==> src/rtl/io_map_pkg.sv <==
// Shared MMIO map for the board I/O bridges.
// Holds the LED and switch window bases, the LED address codes, the queued
// LED write entry layout and a helper that applies a popped entry to the LED shadow.
package io_map_pkg;

    localparam logic [31:0] LED_BASE = 32'hFFFF_FC60;
    localparam logic [31:0] SW_BASE  = 32'hFFFF_FC70;

    // LED address codes; the CPU store offset is used directly as the code.
    localparam logic [1:0] LED_ALL = 2'b00;
    localparam logic [1:0] LED_BAD = 2'b01;
    localparam logic [1:0] LED_HI  = 2'b10;
    localparam logic [1:0] LED_LO  = 2'b11;

    localparam int unsigned ENTRY_W = 18;

    typedef struct packed {
        logic [1:0]  code;
        logic [15:0] data;
    } led_entry_t;

    // Next shadow value after the LED stage receives entry e.
    function automatic logic [15:0] shadow_merge(input logic [15:0] cur, input led_entry_t e);
        logic [15:0] nxt;
        nxt = cur;
        case (e.code)
            LED_ALL: nxt       = e.data;
            LED_HI:  nxt[15:8] = e.data[7:0];
            LED_LO:  nxt[7:0]  = e.data[7:0];
            default: nxt       = cur;
        endcase
        return nxt;
    endfunction

endpackage

==> src/rtl/sync_fifo.sv <==
// Single-clock FIFO with combinational head read.
// Ports: clk, rst (async, active-high), push/din write side, pop/dout read side,
// full/empty status. Push while full and pop while empty are ignored.
// DEPTH must be a power of two so the pointers wrap naturally.
module sync_fifo #(
    parameter int unsigned WIDTH = 18,
    parameter int unsigned DEPTH = 4
) (
    input  logic             clk,
    input  logic             rst,
    input  logic             push,
    input  logic             pop,
    input  logic [WIDTH-1:0] din,
    output logic [WIDTH-1:0] dout,
    output logic             full,
    output logic             empty
);

    localparam int unsigned PtrW = $clog2(DEPTH);
    localparam logic [PtrW:0] FullCount = (PtrW + 1)'(DEPTH);

    logic [WIDTH-1:0] mem_q [DEPTH];
    logic [PtrW-1:0]  wr_ptr_q, wr_ptr_d;
    logic [PtrW-1:0]  rd_ptr_q, rd_ptr_d;
    logic [PtrW:0]    count_q, count_d;
    logic             do_push, do_pop;

    assign full    = (count_q == FullCount);
    assign empty   = (count_q == '0);
    assign do_push = push & ~full;
    assign do_pop  = pop & ~empty;
    assign dout    = mem_q[rd_ptr_q];

    always_comb begin
        wr_ptr_d = wr_ptr_q;
        rd_ptr_d = rd_ptr_q;
        count_d  = count_q;
        if (do_push) wr_ptr_d = wr_ptr_q + 1'b1;
        if (do_pop)  rd_ptr_d = rd_ptr_q + 1'b1;
        case ({do_push, do_pop})
            2'b10:   count_d = count_q + 1'b1;
            2'b01:   count_d = count_q - 1'b1;
            default: count_d = count_q;
        endcase
    end

    always_ff @(posedge clk or posedge rst) begin
        if (rst) begin
            wr_ptr_q <= '0;
            rd_ptr_q <= '0;
            count_q  <= '0;
        end else begin
            wr_ptr_q <= wr_ptr_d;
            rd_ptr_q <= rd_ptr_d;
            count_q  <= count_d;
        end
    end

    // Storage needs no reset: nothing is read until the count says it was written.
    always_ff @(posedge clk) begin
        if (do_push) mem_q[wr_ptr_q] <= din;
    end

endmodule

==> src/rtl/led_io_bridge.sv <==
// CPU MMIO store path to board LED register stage.
// Decodes stores to the LED window, queues them, and drains one entry per cycle
// as a one-cycle led_ctrl pulse; keeps a shadow of the LED state for CPU loads.
// Ports:
//   clk, rst             clock, async active-high reset
//   io_addr/io_wdata     CPU MMIO address and store data
//   io_write/io_read     store / load strobes
//   io_stall             combinational; store to a full queue must be held
//   io_rdata             combinational load data ({16'b0, shadow} on a window load)
//   led_ready            LED stage accepts a write this cycle
//   led_ctrl             registered one-cycle write pulse
//   led_addr/led_wdata   registered LED code and data, held between pulses
//   bad_addr             registered, sticky; store to the reserved offset 01 seen
module led_io_bridge #(
    parameter logic [31:0] LED_BASE = io_map_pkg::LED_BASE,
    parameter int unsigned DEPTH    = 4
) (
    input  logic        clk,
    input  logic        rst,
    input  logic [31:0] io_addr,
    input  logic [31:0] io_wdata,
    input  logic        io_write,
    input  logic        io_read,
    output logic        io_stall,
    output logic [31:0] io_rdata,
    input  logic        led_ready,
    output logic        led_ctrl,
    output logic [1:0]  led_addr,
    output logic [31:0] led_wdata,
    output logic        bad_addr
);

    import io_map_pkg::*;

    logic               hit, store_ok, store_bad;
    logic [1:0]         offset;
    logic               fifo_full, fifo_empty, push, pop;
    led_entry_t         push_entry, head_entry;
    logic [ENTRY_W-1:0] head_bits;

    logic               led_ctrl_q, led_ctrl_d;
    logic [1:0]         led_addr_q, led_addr_d;
    logic [15:0]        led_data_q, led_data_d;
    logic               bad_addr_q, bad_addr_d;
    logic [15:0]        shadow_q, shadow_d;

    // Only the low half of store data reaches the LEDs.
    logic unused_wdata_hi;
    assign unused_wdata_hi = ^io_wdata[31:16];

    assign hit       = (io_addr[31:2] == LED_BASE[31:2]);
    assign offset    = io_addr[1:0];
    assign store_ok  = io_write & hit & (offset != LED_BAD);
    assign store_bad = io_write & hit & (offset == LED_BAD);

    assign io_stall  = store_ok & fifo_full;
    assign push      = store_ok & ~fifo_full;
    assign pop       = ~fifo_empty & led_ready;

    assign push_entry = '{code: offset, data: io_wdata[15:0]};
    assign head_entry = led_entry_t'(head_bits);

    sync_fifo #(
        .WIDTH (ENTRY_W),
        .DEPTH (DEPTH)
    ) u_fifo (
        .clk   (clk),
        .rst   (rst),
        .push  (push),
        .pop   (pop),
        .din   (push_entry),
        .dout  (head_bits),
        .full  (fifo_full),
        .empty (fifo_empty)
    );

    always_comb begin
        led_ctrl_d = pop;
        led_addr_d = led_addr_q;
        led_data_d = led_data_q;
        shadow_d   = shadow_q;
        bad_addr_d = bad_addr_q | store_bad;
        if (pop) begin
            led_addr_d = head_entry.code;
            led_data_d = head_entry.data;
            shadow_d   = shadow_merge(shadow_q, head_entry);
        end
    end

    always_ff @(posedge clk or posedge rst) begin
        if (rst) begin
            led_ctrl_q <= 1'b0;
            led_addr_q <= LED_ALL;
            led_data_q <= '0;
            bad_addr_q <= 1'b0;
            shadow_q   <= '0;
        end else begin
            led_ctrl_q <= led_ctrl_d;
            led_addr_q <= led_addr_d;
            led_data_q <= led_data_d;
            bad_addr_q <= bad_addr_d;
            shadow_q   <= shadow_d;
        end
    end

    assign led_ctrl  = led_ctrl_q;
    assign led_addr  = led_addr_q;
    assign led_wdata = {16'b0, led_data_q};
    assign bad_addr  = bad_addr_q;
    assign io_rdata  = (io_read && hit) ? {16'b0, shadow_q} : 32'b0;

endmodule
==> config.mk <==
export PLATFORM = asap7
export DESIGN_NAME = led_io_bridge
export DESIGN_NICKNAME = d
export VERILOG_FILES = /design/src/rtl/io_map_pkg.sv /design/src/rtl/sync_fifo.sv /design/src/rtl/led_io_bridge.sv
export SDC_FILE = /design/constraint.sdc
export NUM_CORES = 1
export LEC_CHECK = 0
export BUFFER_PORTS_ARGS = -buffer_cell BUFx4_ASAP7_75t_R
export CORE_MARGIN = 2.5
export CORE_UTILIZATION = 51
export CORNER = BC
export CTS_CLUSTER_DIAMETER = 30
export DETAILED_ROUTE_END_ITERATION = 8
export PLACE_DENSITY = 0.87
export SLEW_MARGIN = 20
export SYNTH_ARGS = -nofsm -noshare
export SYNTH_HDL_FRONTEND = slang
export SYNTH_SLANG_ARGS = --single-unit
==> constraint.sdc <==
# times in ps, capacitances in fF
create_clock -name clk -period 240 [get_ports clk]
set_clock_uncertainty 5 [all_clocks]
set_input_delay 48 -clock clk [delete_from_list [all_inputs] [get_ports clk]]
set_output_delay 48 -clock clk [all_outputs]
set_load 5 [all_outputs]
==> metrics.md, run 1 <==
| Metric | Value |
|---|---|
| Final period utilization | `99.7%` |
| GPL Wtd Cong | `0.553` |
| Highest-count cells in the layout ignoring fill and taps | `INVx1 (103), BUFx4 (78), DFFHQNx1 (72)` |
| FP Rows | `48` |
| Die X | `18.2 um` |
| CP max stage delay | `29 ps` |
| Cell count after synthesis | `681` |
| Global-route wire length before repair | `2840 um` |
| Cell Area, Synth | `89.1 um^2` |
| Vias per Instance | `6.33` |
| Gr ovfl total | `0` |
| Worst setup path category | `in2out` |
| Drt drc | `0` |
| Critical R2R Launch | `u_fifo.rd_ptr_q[0]$_DFFE_PP0P_` |
| Area of the core | `171 um^2` |
| CTS Sinks | `115` |
| # setup viols final | `0` |
| N_diodes | `0` |
| Max-Cap Viols | `0` |
| Crit-path slowest cell | `AND4x1` |
| Area grow syn2layout | `21.4%` |
| Clock transition at path regs | `10 ps` |
| Hold WC Path Type | `in2reg` |
| Pins over their slew limit | `0` |
| RSZ-0062 raised after global routing | `yes` |
| Least-Margin Pin Slew | `82.2 ps` |
| Gr usage total | `6.81%` |
| Average routed wire per standard cell | `1.97 um` |
| Minimum clock period | `239 ps` |
| Commonest non-fill, non-tap cell in the layout | `INVx1` |
| Synth warn | `1` |
| Wire length on M2 | `640 um` |
| Share of layout cells above drive strength 1 | `43.7%` |
| CP endpoint kind | `primary output` |
| WP data required | `187 ps` |
| First drt pass iteration count | `4` |
| Leak Pwr | `69.1 nW` |
| Placed cell areas | `102 um^2` |
| Nets@finish | `903` |
| Initial Util | `52.2%` |
| Design Area, Final | `108 um^2` |
| CP Cell Sequence | `BUFx4 -> AND4x2 -> AND4x1 -> NAND3x2 -> BUFx4f -> NOR2x1 -> BUFx4` |
| Worst-skew pair later-pin latency | `61 ps` |
| Post-Route WL | `1860 um` |
| Die area | `332 um^2` |
| CTS Buf Count | `17` |
| Final-layout fill cell count | `824` |
| Crit path launch | `io_addr[12]` |
| FF-to-FF path depth | `7` |
| Max VDD drop | `10500 uV` |
| Hold Worst Slack | `4.63 ps` |
| H-Tree Level Count | `4` |
| Hold Vio Cnt, Final | `0` |
| Relative slew margins | `74.3%` |
| Sequential area share after synthesis | `41.9%` |
| Vias in the first global route | `5540` |
| # port buffers | `89` |
| CTS Buffer Depth | `2` |
| Status | `complete, no violations` |
| I/O pin count | `138` |
| CP Data Arrival Time | `186 ps` |
| Initial drt markers | `176` |
| Largest fanout on the critical path | `5` |
| Critical Path End | `io_rdata[7]` |
| Setup TNS | `0 ps` |
| Vias | `5968` |
| DR WL M3 | `856 um` |
| CTS tree | `built` |
| Total Power | `3.30 mW` |
| Post-DP HPWL | `1420 um` |
| Mean post-synth cell area | `0.131 um^2` |
| M4 routed WL | `286 um` |
| Largest net degree at the start of global routing | `36` |
| Reg-to-Reg End | `shadow_q[12]$_DFFE_PP0P_` |
| CP startpoint kind | `input pin` |
| Critical Path Most Common Cell | `BUFx4` |
| Root buffer cell | `BUFx4` |
| Pwr Density | `30500 nW/um^2` |
| Yosys cell types | `37` |
| Chip height | `18.2 um` |
| Antenna viol nets, final | `0` |
| Synth Register Bits | `115` |
| Fmax | `4180 MHz` |
| Worst reg2reg setup slack | `13 ps` |
==> cells in the mapped netlist <==
library cell | number | area [um^2]
AND2x2 | 5 | 0.437
AND3x1 | 43 | 3.76
AND4x1 | 3 | 0.306
AND4x2 | 5 | 0.583
AND5x1 | 1 | 0.117
AND5x2 | 3 | 0.875
AO211x2 | 2 | 0.467
AO21x1 | 18 | 1.57
AO21x2 | 34 | 3.47
AO31x2 | 8 | 1.87
AOI211x1 | 1 | 0.175
AOI21x1 | 13 | 1.52
BUFx12f | 3 | 0.787
BUFx2 | 56 | 4.08
BUFx3 | 7 | 0.612
BUFx6f | 5 | 0.729
DFFASRHQNx1 | 43 | 16.3
DFFHQNx1 | 72 | 21.0
INVx1 | 102 | 4.46
INVx2 | 1 | 0.0583
NAND2x1 | 49 | 4.29
NAND2x2 | 2 | 0.292
NAND3x1 | 1 | 0.160
NOR2x1 | 40 | 3.50
NOR3x1 | 2 | 0.321
OA211x2 | 30 | 3.50
OA21x2 | 54 | 5.51
OA31x2 | 8 | 1.75
OAI21x1 | 1 | 0.117
OR2x2 | 45 | 3.94
OR2x4 | 1 | 0.117
OR3x1 | 12 | 1.05
OR3x4 | 1 | 0.131
OR4x1 | 2 | 0.204
TIEHIx1 | 1 | 0.0437
TIELOx1 | 1 | 0.0437
XNOR2x2 | 6 | 0.962
==> registers in the layout, summed over array words and instances (netlist names) <==
signal	flops
bad_addr	1
led_addr	2
led_ctrl	1
led_data_q	16
shadow_q	16
u_fifo.count_q	3
u_fifo.mem_q	72
u_fifo.rd_ptr_q	2
u_fifo.wr_ptr_q	2
==> critical path, delay by kind of cell <==
family / cells / cell delay, ps
buffers and inverters: 3 / 57
and+or+nand+nor: 4 / 77
==> kinds of logic after synthesis <==
family | share of synthesized area (%)
and+or+nand+nor | 22.5
buffers and inverters | 12.0
AOI/OAI and AO/OA | 22.4
DFF | 41.9
xor gates and xnor gates | 1.08
other | 0.0982
==> cell type report <==
| class | instances | area, um^2 | area share, % |
|---|---|---|---|
| multi-input combinational | 390 | 41.1 | 38.0 |
| sequential | 115 | 37.3 | 34.5 |
| timing repair buffer | 132 | 13.9 | 12.8 |
| clock buffer | 29 | 5.10 | 4.72 |
| inverter | 103 | 4.53 | 4.19 |
| tie | 75 | 3.28 | 3.03 |
| tap | 96 | 2.80 | 2.59 |
| clock inverter | 3 | 0.160 | 0.148 |
==> metal layers <==
layer | vias up | share of wire, % | global-route usage, %
M7 | - | 0 | 0
M5 | 0 | 4.1 | 2.17
M6 | 0 | 0 | 0
M3 | 378 | 46 | 12.8
M4 | 70 | 15 | 4.76
M2 | 3103 | 34 | 13.8
M1 | 2417 | - | -
==> stage by stage <==
step           setup WS, ps  cells  utilization, %
2_1_floorplan         -18.0    754               -
3_3_place_gp          -8.00    904            59.7
3_5_place_dp          -10.1    904            59.7
4_1_cts               0.317    936            62.8
5_1_grt               -4.45    943            63.3
6_report              0.765    943            63.3
==> how the worst min path moves through the flow <==
stage | startpoint | endpoint | slack, ps | depth (start not counted)
detailed placement | u_fifo.mem_q[0][17]$_DFFE_PP_ | u_fifo.mem_q[0][17]$_DFFE_PP_ | 32 | 1
finish | io_wdata[2] | u_fifo.mem_q[2][2]$_DFFE_PP_ | 5 | 2
floorplan | u_fifo.mem_q[2][17]$_DFFE_PP_ | u_fifo.mem_q[2][17]$_DFFE_PP_ | 30 | 1
CTS | io_wdata[0] | u_fifo.mem_q[2][0]$_DFFE_PP_ | 2 | 2
global route | io_wdata[2] | u_fifo.mem_q[2][2]$_DFFE_PP_ | 0.03 | 2
global placement | u_fifo.mem_q[0][17]$_DFFE_PP_ | u_fifo.mem_q[0][17]$_DFFE_PP_ | 32 | 1
==> repair_timing <==
action / CTS / global route
gates resized for setup: 2 / 16
setup endpoints to repair: 1 / 12
setup buffers: 0 / 1
gates cloned: 0 / 1
endpoints found under the hold margin: 0 / 6
hold buffers: 0 / 5
pin swaps: 0 / 7
==> where the power goes <==
group	leakage, nW	total [mW]	switching (mW)	internal (mW)
clock network	4.77	0.866	0.293	0.574
registers	16.8	0.991	0.0844	0.906
logic	47.5	1.45	0.773	0.672
total	69.1	3.30	1.15	2.15
No activity file was read; power rests on OpenSTA's default activity.
==> run 2, diff against run 1 <==
Settings changed: CELL_PAD_IN_SITES_DETAIL_PLACEMENT from default to 2, CELL_PAD_IN_SITES_GLOBAL_PLACEMENT from default to 2, CORE_UTILIZATION 51 to 33.
==> metrics.md, run 2 (synthesis results as in run 1) <==
| Metric | Value |
|---|---|
| Status | `complete, no violations` |
| Drt drc | `0` |
| Worst-skew pair later-pin latency | `62 ps` |
| Post-DP HPWL | `1740 um` |
| Chip height | `21.4 um` |
| GPL Wtd Cong | `0.520` |
| Largest regs | `u_fifo.mem_q (72), led_data_q (16), shadow_q (16)` |
| Critical Path End | `io_stall` |
| Initial Util | `33.6%` |
| Max VDD drop | `11100 uV` |
| I/O pin count | `138` |
| CTS Buffer Depth | `2` |
| Internal | `2.19 mW` |
| Biggest register | `u_fifo.mem_q` |
| Share of layout cells above drive strength 1 | `43.3%` |
| Average routed wire per standard cell | `2.37 um` |
| Area grow syn2layout | `21.8%` |
| Antenna viol nets, final | `0` |
| CP startpoint kind | `input pin` |
| Fmax | `4220 MHz` |
| Gr ovfl total | `0` |
| CP Data Arrival Time | `184 ps` |
| H-Tree Level Count | `4` |
| CP max stage delay | `30 ps` |
| Pins over their slew limit | `0` |
| CP endpoint kind | `primary output` |
| Gr usage total | `5.91%` |
| Final-layout fill cell count | `1574` |
| Sw frac | `35.2%` |
| CTS Sinks | `115` |
| Hold Vio Cnt, Final | `0` |
| Worst setup path category | `in2out` |
| FP Rows | `60` |
| Die area | `459 um^2` |
| CP Cell Sequence | `BUFx6f -> AND4x1 -> AND5x2 -> AND4x2 -> AND4x2 -> BUFx6f` |
| Highest-count cells in the layout ignoring fill and taps | `INVx1 (102), DFFHQNx1 (72), BUFx4 (69)` |
| Switching power | `1.19 mW` |
| Comb power frac | `43.8%` |
| Largest net degree at the start of global routing | `36` |
| Final period utilization | `98.8%` |
| Levels on crit path | `6` |
| Final std cells w/o fill | `959` |
| N_diodes | `0` |
| Least-Margin Pin Slew | `88.5 ps` |
| Commonest non-fill, non-tap cell in the layout | `INVx1` |
| Critical R2R Launch | `u_fifo.rd_ptr_q[1]$_DFFE_PP0P_` |
| Util after Layout | `41.0%` |
| Largest register FFs | `72` |
| Flop pwr share | `29.3%` |
| Post-Route WL | `2270 um` |
| Vias per Instance | `6.47` |
| CTS Buf Count | `17` |
| Part of the power in the clock network | `26.9%` |
| Post-layout worst setup margin | `3.00 ps` |
| Dpl ws | `-18.4 ps` |
| Minimum clock period | `237 ps` |
| Vias in the first global route | `6172` |
| # setup viols final | `0` |
| FF-to-FF path depth | `6` |
| Relative slew margins | `72.3%` |
| # port buffers | `89` |
| Global-route wire length before repair | `3420 um` |
| RSZ-0062 raised after global routing | `yes` |
| Reg-to-Reg End | `shadow_q[12]$_DFFE_PP0P_` |
| Largest fanout on the critical path | `3` |
| Die X | `21.4 um` |
| Placed Cells | `924` |
| CP top delay family | `simple AND/OR/NAND/NOR gates` |
| Vias | `6205` |
| Max-Cap Viols | `0` |
| Initial drt markers | `109` |
| First drt pass iteration count | `4` |
| Area of the core | `265 um^2` |
| Hold WC Path Type | `in2reg` |
| Pwr Density | `31200 nW/um^2` |
| Clock transition at path regs | `11 ps` |
| WP buf/inv | `2` |
| Worst reg2reg setup slack | `23 ps` |
| Leak Pwr | `68.5 nW` |
| CTS tree | `built` |
| Crit-path slowest cell | `AND4x2` |
| Root buffer cell | `BUFx4` |
| Nets@finish | `895` |
| WP data required | `187 ps` |
| Crit path launch | `io_addr[23]` |
==> run 2: stage by stage <==
stage / total power [mW] / TNS [ps] / hold WS, ps / area (um^2)
5_1_grt: 3.49 / -1.42 / 0.556 / 109
6_report: 3.39 / 0 / 2.99 / 109
3_5_place_dp: 2.49 / -1067 / 32.0 / 102
2_1_floorplan: 2.20 / -18.0 / 30.5 / 92.3
3_3_place_gp: 2.47 / -853 / 31.4 / 102
4_1_cts: 3.40 / -5.95 / 0.565 / 108
==> run 2: power by group through the flow <==
stage / clock, mW / combinational, mW / sequential, mW
floorplan: 0 / 1.20 / 0.995
CTS: 0.920 / 1.47 / 1.00
finish: 0.911 / 1.48 / 0.990
global placement: 0 / 1.45 / 1.02
detailed placement: 0 / 1.47 / 1.02
global route: 0.943 / 1.55 / 0.997
==> run 2: per-layer routing <==
metal	vias to the layer above	GRT usage, %	routed length, um
M1	2401	-	-
M2	3480	11.7	877
M3	244	11.6	1050
M4	78	3.29	233
M5	2	2.32	115
M6	0	0	0
M7	-	0	0
==> run 2: layout make-up <==
cell class	instances	area (um^2)	share of cell area, %
multi-input cells	390	41.1	37.9
flip-flops and latches	115	37.3	34.4
repair buffers	124	13.3	12.2
clock buffers	26	5.09	4.69
inverters	103	4.53	4.18
well taps	120	3.50	3.22
tie cells	75	3.28	3.02
clock inverters	6	0.437	0.403
==> run 2: how the worst min path moves through the flow <==
| stage | startpoint | end | slack (ps) | cells after the start |
|---|---|---|---|---|
| after CTS | rst | led_ctrl$_DFF_PP0_ | 0.6 | 2 |
| after floorplan | u_fifo.mem_q[2][17]$_DFFE_PP_ | u_fifo.mem_q[2][17]$_DFFE_PP_ | 30 | 1 |
| after global placement | u_fifo.mem_q[0][17]$_DFFE_PP_ | u_fifo.mem_q[0][17]$_DFFE_PP_ | 31 | 1 |
| after detailed placement | u_fifo.mem_q[0][17]$_DFFE_PP_ | u_fifo.mem_q[0][17]$_DFFE_PP_ | 32 | 1 |
| after global routing | io_addr[1] | u_fifo.mem_q[3][17]$_DFFE_PP_ | 0.6 | 2 |
| final | io_addr[1] | u_fifo.mem_q[3][17]$_DFFE_PP_ | 3 | 2 |
==> run 2: timing repair <==
| action | 4_1_cts | 5_1_grt |
|---|---|---|
| setup buffers | 0 | 2 |
| gates resized for setup | 10 | 16 |
| pin swaps | 6 | 7 |
| hold endpoints to repair | 0 | 1 |
| hold buffers | 0 | 1 |
| endpoints found under the setup margin | 10 | 25 |
==> run 3, diff against run 2 <==
--- a/config.mk
+++ b/config.mk
@@ -10,9 +10,9 @@
 export CELL_PAD_IN_SITES_GLOBAL_PLACEMENT = 2
 export CORE_MARGIN = 2.5
-export CORE_UTILIZATION = 33
+export CORE_UTILIZATION = 39
 export CORNER = BC
 export CTS_CLUSTER_DIAMETER = 30
 export DETAILED_ROUTE_END_ITERATION = 8
-export PLACE_DENSITY = 0.87
+export PLACE_DENSITY = 0.95
 export SLEW_MARGIN = 20
 export SYNTH_ARGS = -nofsm -noshare
==> constraint.sdc (replaced) <==
# times in ps, capacitances in fF
create_clock -name clk -period 285 [get_ports clk]
set_clock_uncertainty 5 [all_clocks]
set_input_delay 28.5 -clock clk [delete_from_list [all_inputs] [get_ports clk]]
set_output_delay 28.5 -clock clk [all_outputs]
set_load 5 [all_outputs]
==> metrics.md, run 3 (synthesis results as in run 1) <==
| Metric | Value |
|---|---|
| Status | `complete, no violations` |
| Chip height | `20.1 um` |
| Worst setup path category | `reg2reg` |
| Initial Util | `39.8%` |
| # port buffers | `89` |
| H-Tree Level Count | `4` |
| Pins over their slew limit | `0` |
| Setup TNS | `0 ps` |
| Gr ovfl total | `0` |
| Initial drt markers | `100` |
| DR WL M3 | `1150 um` |
| WP data required | `333 ps` |
| Root buffer cell | `BUFx4` |
| Share of layout cells above drive strength 1 | `44.2%` |
| Highest-count cells in the layout ignoring fill and taps | `INVx1 (103), BUFx4 (90), DFFHQNx1 (72)` |
| Largest register FFs | `72` |
| Crit-path slowest cell | `DFFASRHQNx1` |
| CTS Sinks | `115` |
| Pwr Density | `25800 nW/um^2` |
| Util after Layout | `48.2%` |
| Worst-skew pair later-pin latency | `64 ps` |
| Drt drc | `0` |
| Biggest register | `u_fifo.mem_q` |
| Fmax | `4190 MHz` |
| Max-Cap Viols | `0` |
| Commonest non-fill, non-tap cell in the layout | `INVx1` |
| First drt pass iteration count | `3` |
| Critical Path End | `shadow_q[3]$_DFFE_PP0P_` |
| Leak Pwr | `66.2 nW` |
| Largest net degree at the start of global routing | `36` |
| Final-layout fill cell count | `1461` |
| Final period utilization | `83.7%` |
| CTS tree | `built` |
| Die X | `20.1 um` |
| Wire length on M2 | `842 um` |
| Post-DP HPWL | `1650 um` |
| M4 routed WL | `267 um` |
| Crit path launch | `u_fifo.rd_ptr_q[0]$_DFFE_PP0P_` |
| Area of the core | `224 um^2` |
| CTS Buf Count | `17` |
| CTS resizes | `0` |
| Clock transition at path regs | `11 ps` |
| Hold Vio Cnt, Final | `0` |
| RSZ-0062 raised after global routing | `no` |
| FF-to-FF path depth | `6` |
| FP Rows | `55` |
| GPL Wtd Cong | `0.531` |
| Reg-to-Reg End | `shadow_q[3]$_DFFE_PP0P_` |
| Gr usage total | `6.94%` |
| Largest fanout on the critical path | `13` |
| Antenna viol nets, final | `0` |
| Hold Worst Slack | `1.79 ps` |
| Minimum clock period | `239 ps` |
| CP Cell Sequence | `INVx1 -> AO211x2 -> AOI211x1 -> BUFx3 -> NOR3x1 -> AOI21x1` |
| N_diodes | `0` |
| Vias per Instance | `6.57` |
| Worst reg2reg setup slack | `46 ps` |
| Area grow syn2layout | `21.0%` |
| CP startpoint kind | `flop` |
| Vias | `6369` |
| Global-route wire length before repair | `3580 um` |
| Relative slew margins | `63.9%` |
| Vias in the first global route | `6407` |
| Post-Route WL | `2350 um` |
| CP max stage delay | `74 ps` |
| Largest regs | `u_fifo.mem_q (72), led_data_q (16), shadow_q (16)` |
| CP Data Arrival Time | `287 ps` |
| Least-Margin Pin Slew | `116 ps` |
| Die area | `405 um^2` |
| Hold WC Path Type | `in2reg` |
| Nets@finish | `915` |
| CTS Buffer Depth | `2` |
| I/O pin count | `138` |
| Critical R2R Launch | `u_fifo.rd_ptr_q[0]$_DFFE_PP0P_` |
| # setup viols final | `0` |
| CP endpoint kind | `flop` |
| Max VDD drop | `6480 uV` |
| Average routed wire per standard cell | `2.42 um` |
==> run 3: routing by layer <==
layer,track usage (%),vias to the layer above,part of all wire (%)
M1,-,2442,-
M2,13.7,3521,36
M6,0,0,0
M5,2.20,0,3.7
M4,3.90,78,11
M7,0,-,0
M3,14.1,328,49
==> run 3: worst min-delay path by stage <==
stage	depth (start not counted)	end	slack [ps]	startpoint
after floorplan	1	u_fifo.mem_q[0][4]$_DFFE_PP_	29	io_wdata[4]
after global placement	1	u_fifo.mem_q[0][17]$_DFFE_PP_	32	u_fifo.mem_q[0][17]$_DFFE_PP_
after detailed placement	1	u_fifo.mem_q[0][17]$_DFFE_PP_	32	u_fifo.mem_q[0][17]$_DFFE_PP_
after CTS	4	u_fifo.mem_q[1][12]$_DFFE_PP_	1	io_wdata[12]
after global routing	4	u_fifo.mem_q[1][9]$_DFFE_PP_	0.1	io_wdata[9]
final	4	u_fifo.mem_q[1][9]$_DFFE_PP_	2	io_wdata[9]
==> run 3: repair_timing <==
action	in CTS	in global routing
endpoints found under the hold margin	83	1
setup buffers	0	0
hold buffers	39	1
==> run 3: layout make-up <==
type,count,area (um^2),share of cell area (%)
Clock buffer,24,4.49,4.17
Clock inverter,8,0.569,0.528
Inverter,103,4.52,4.19
Multi-Input combinational cell,390,41.0,38.0
Sequential cell,115,37.3,34.6
Tap cell,110,3.21,2.98
Tie cell,75,3.28,3.04
Timing Repair Buffer,144,13.4,12.5
==> run 3: worst max-delay path, delay by kind of cell (launching register included) <==
kind / cells / cell delay (ps)
simple gates: 1 / 38
compound gates: 3 / 61
buf+inv: 2 / 51
flops: 1 / 74
==> run 3: per-stage QoR <==
step                      instances  setup WS [ps]  instance area, um^2  total power, mW
final                           969           46.5                  108             2.78
after global routing            969           35.2                  108             2.86
after CTS                       968           45.8                  108             2.78
after detailed placement        897           39.2                 99.8             2.06
after global placement          897           41.1                 99.8             2.04
after floorplan                 754           62.0                 92.3             1.85
==> run 3: power by group <==
part / leakage (nW) / switching (mW) / total, mW / internal, mW
logic: 44.8 / 0.660 / 1.21 / 0.554
registers: 16.8 / 0.0878 / 0.850 / 0.763
clock network: 4.57 / 0.269 / 0.714 / 0.445
total: 66.2 / 1.02 / 2.78 / 1.76
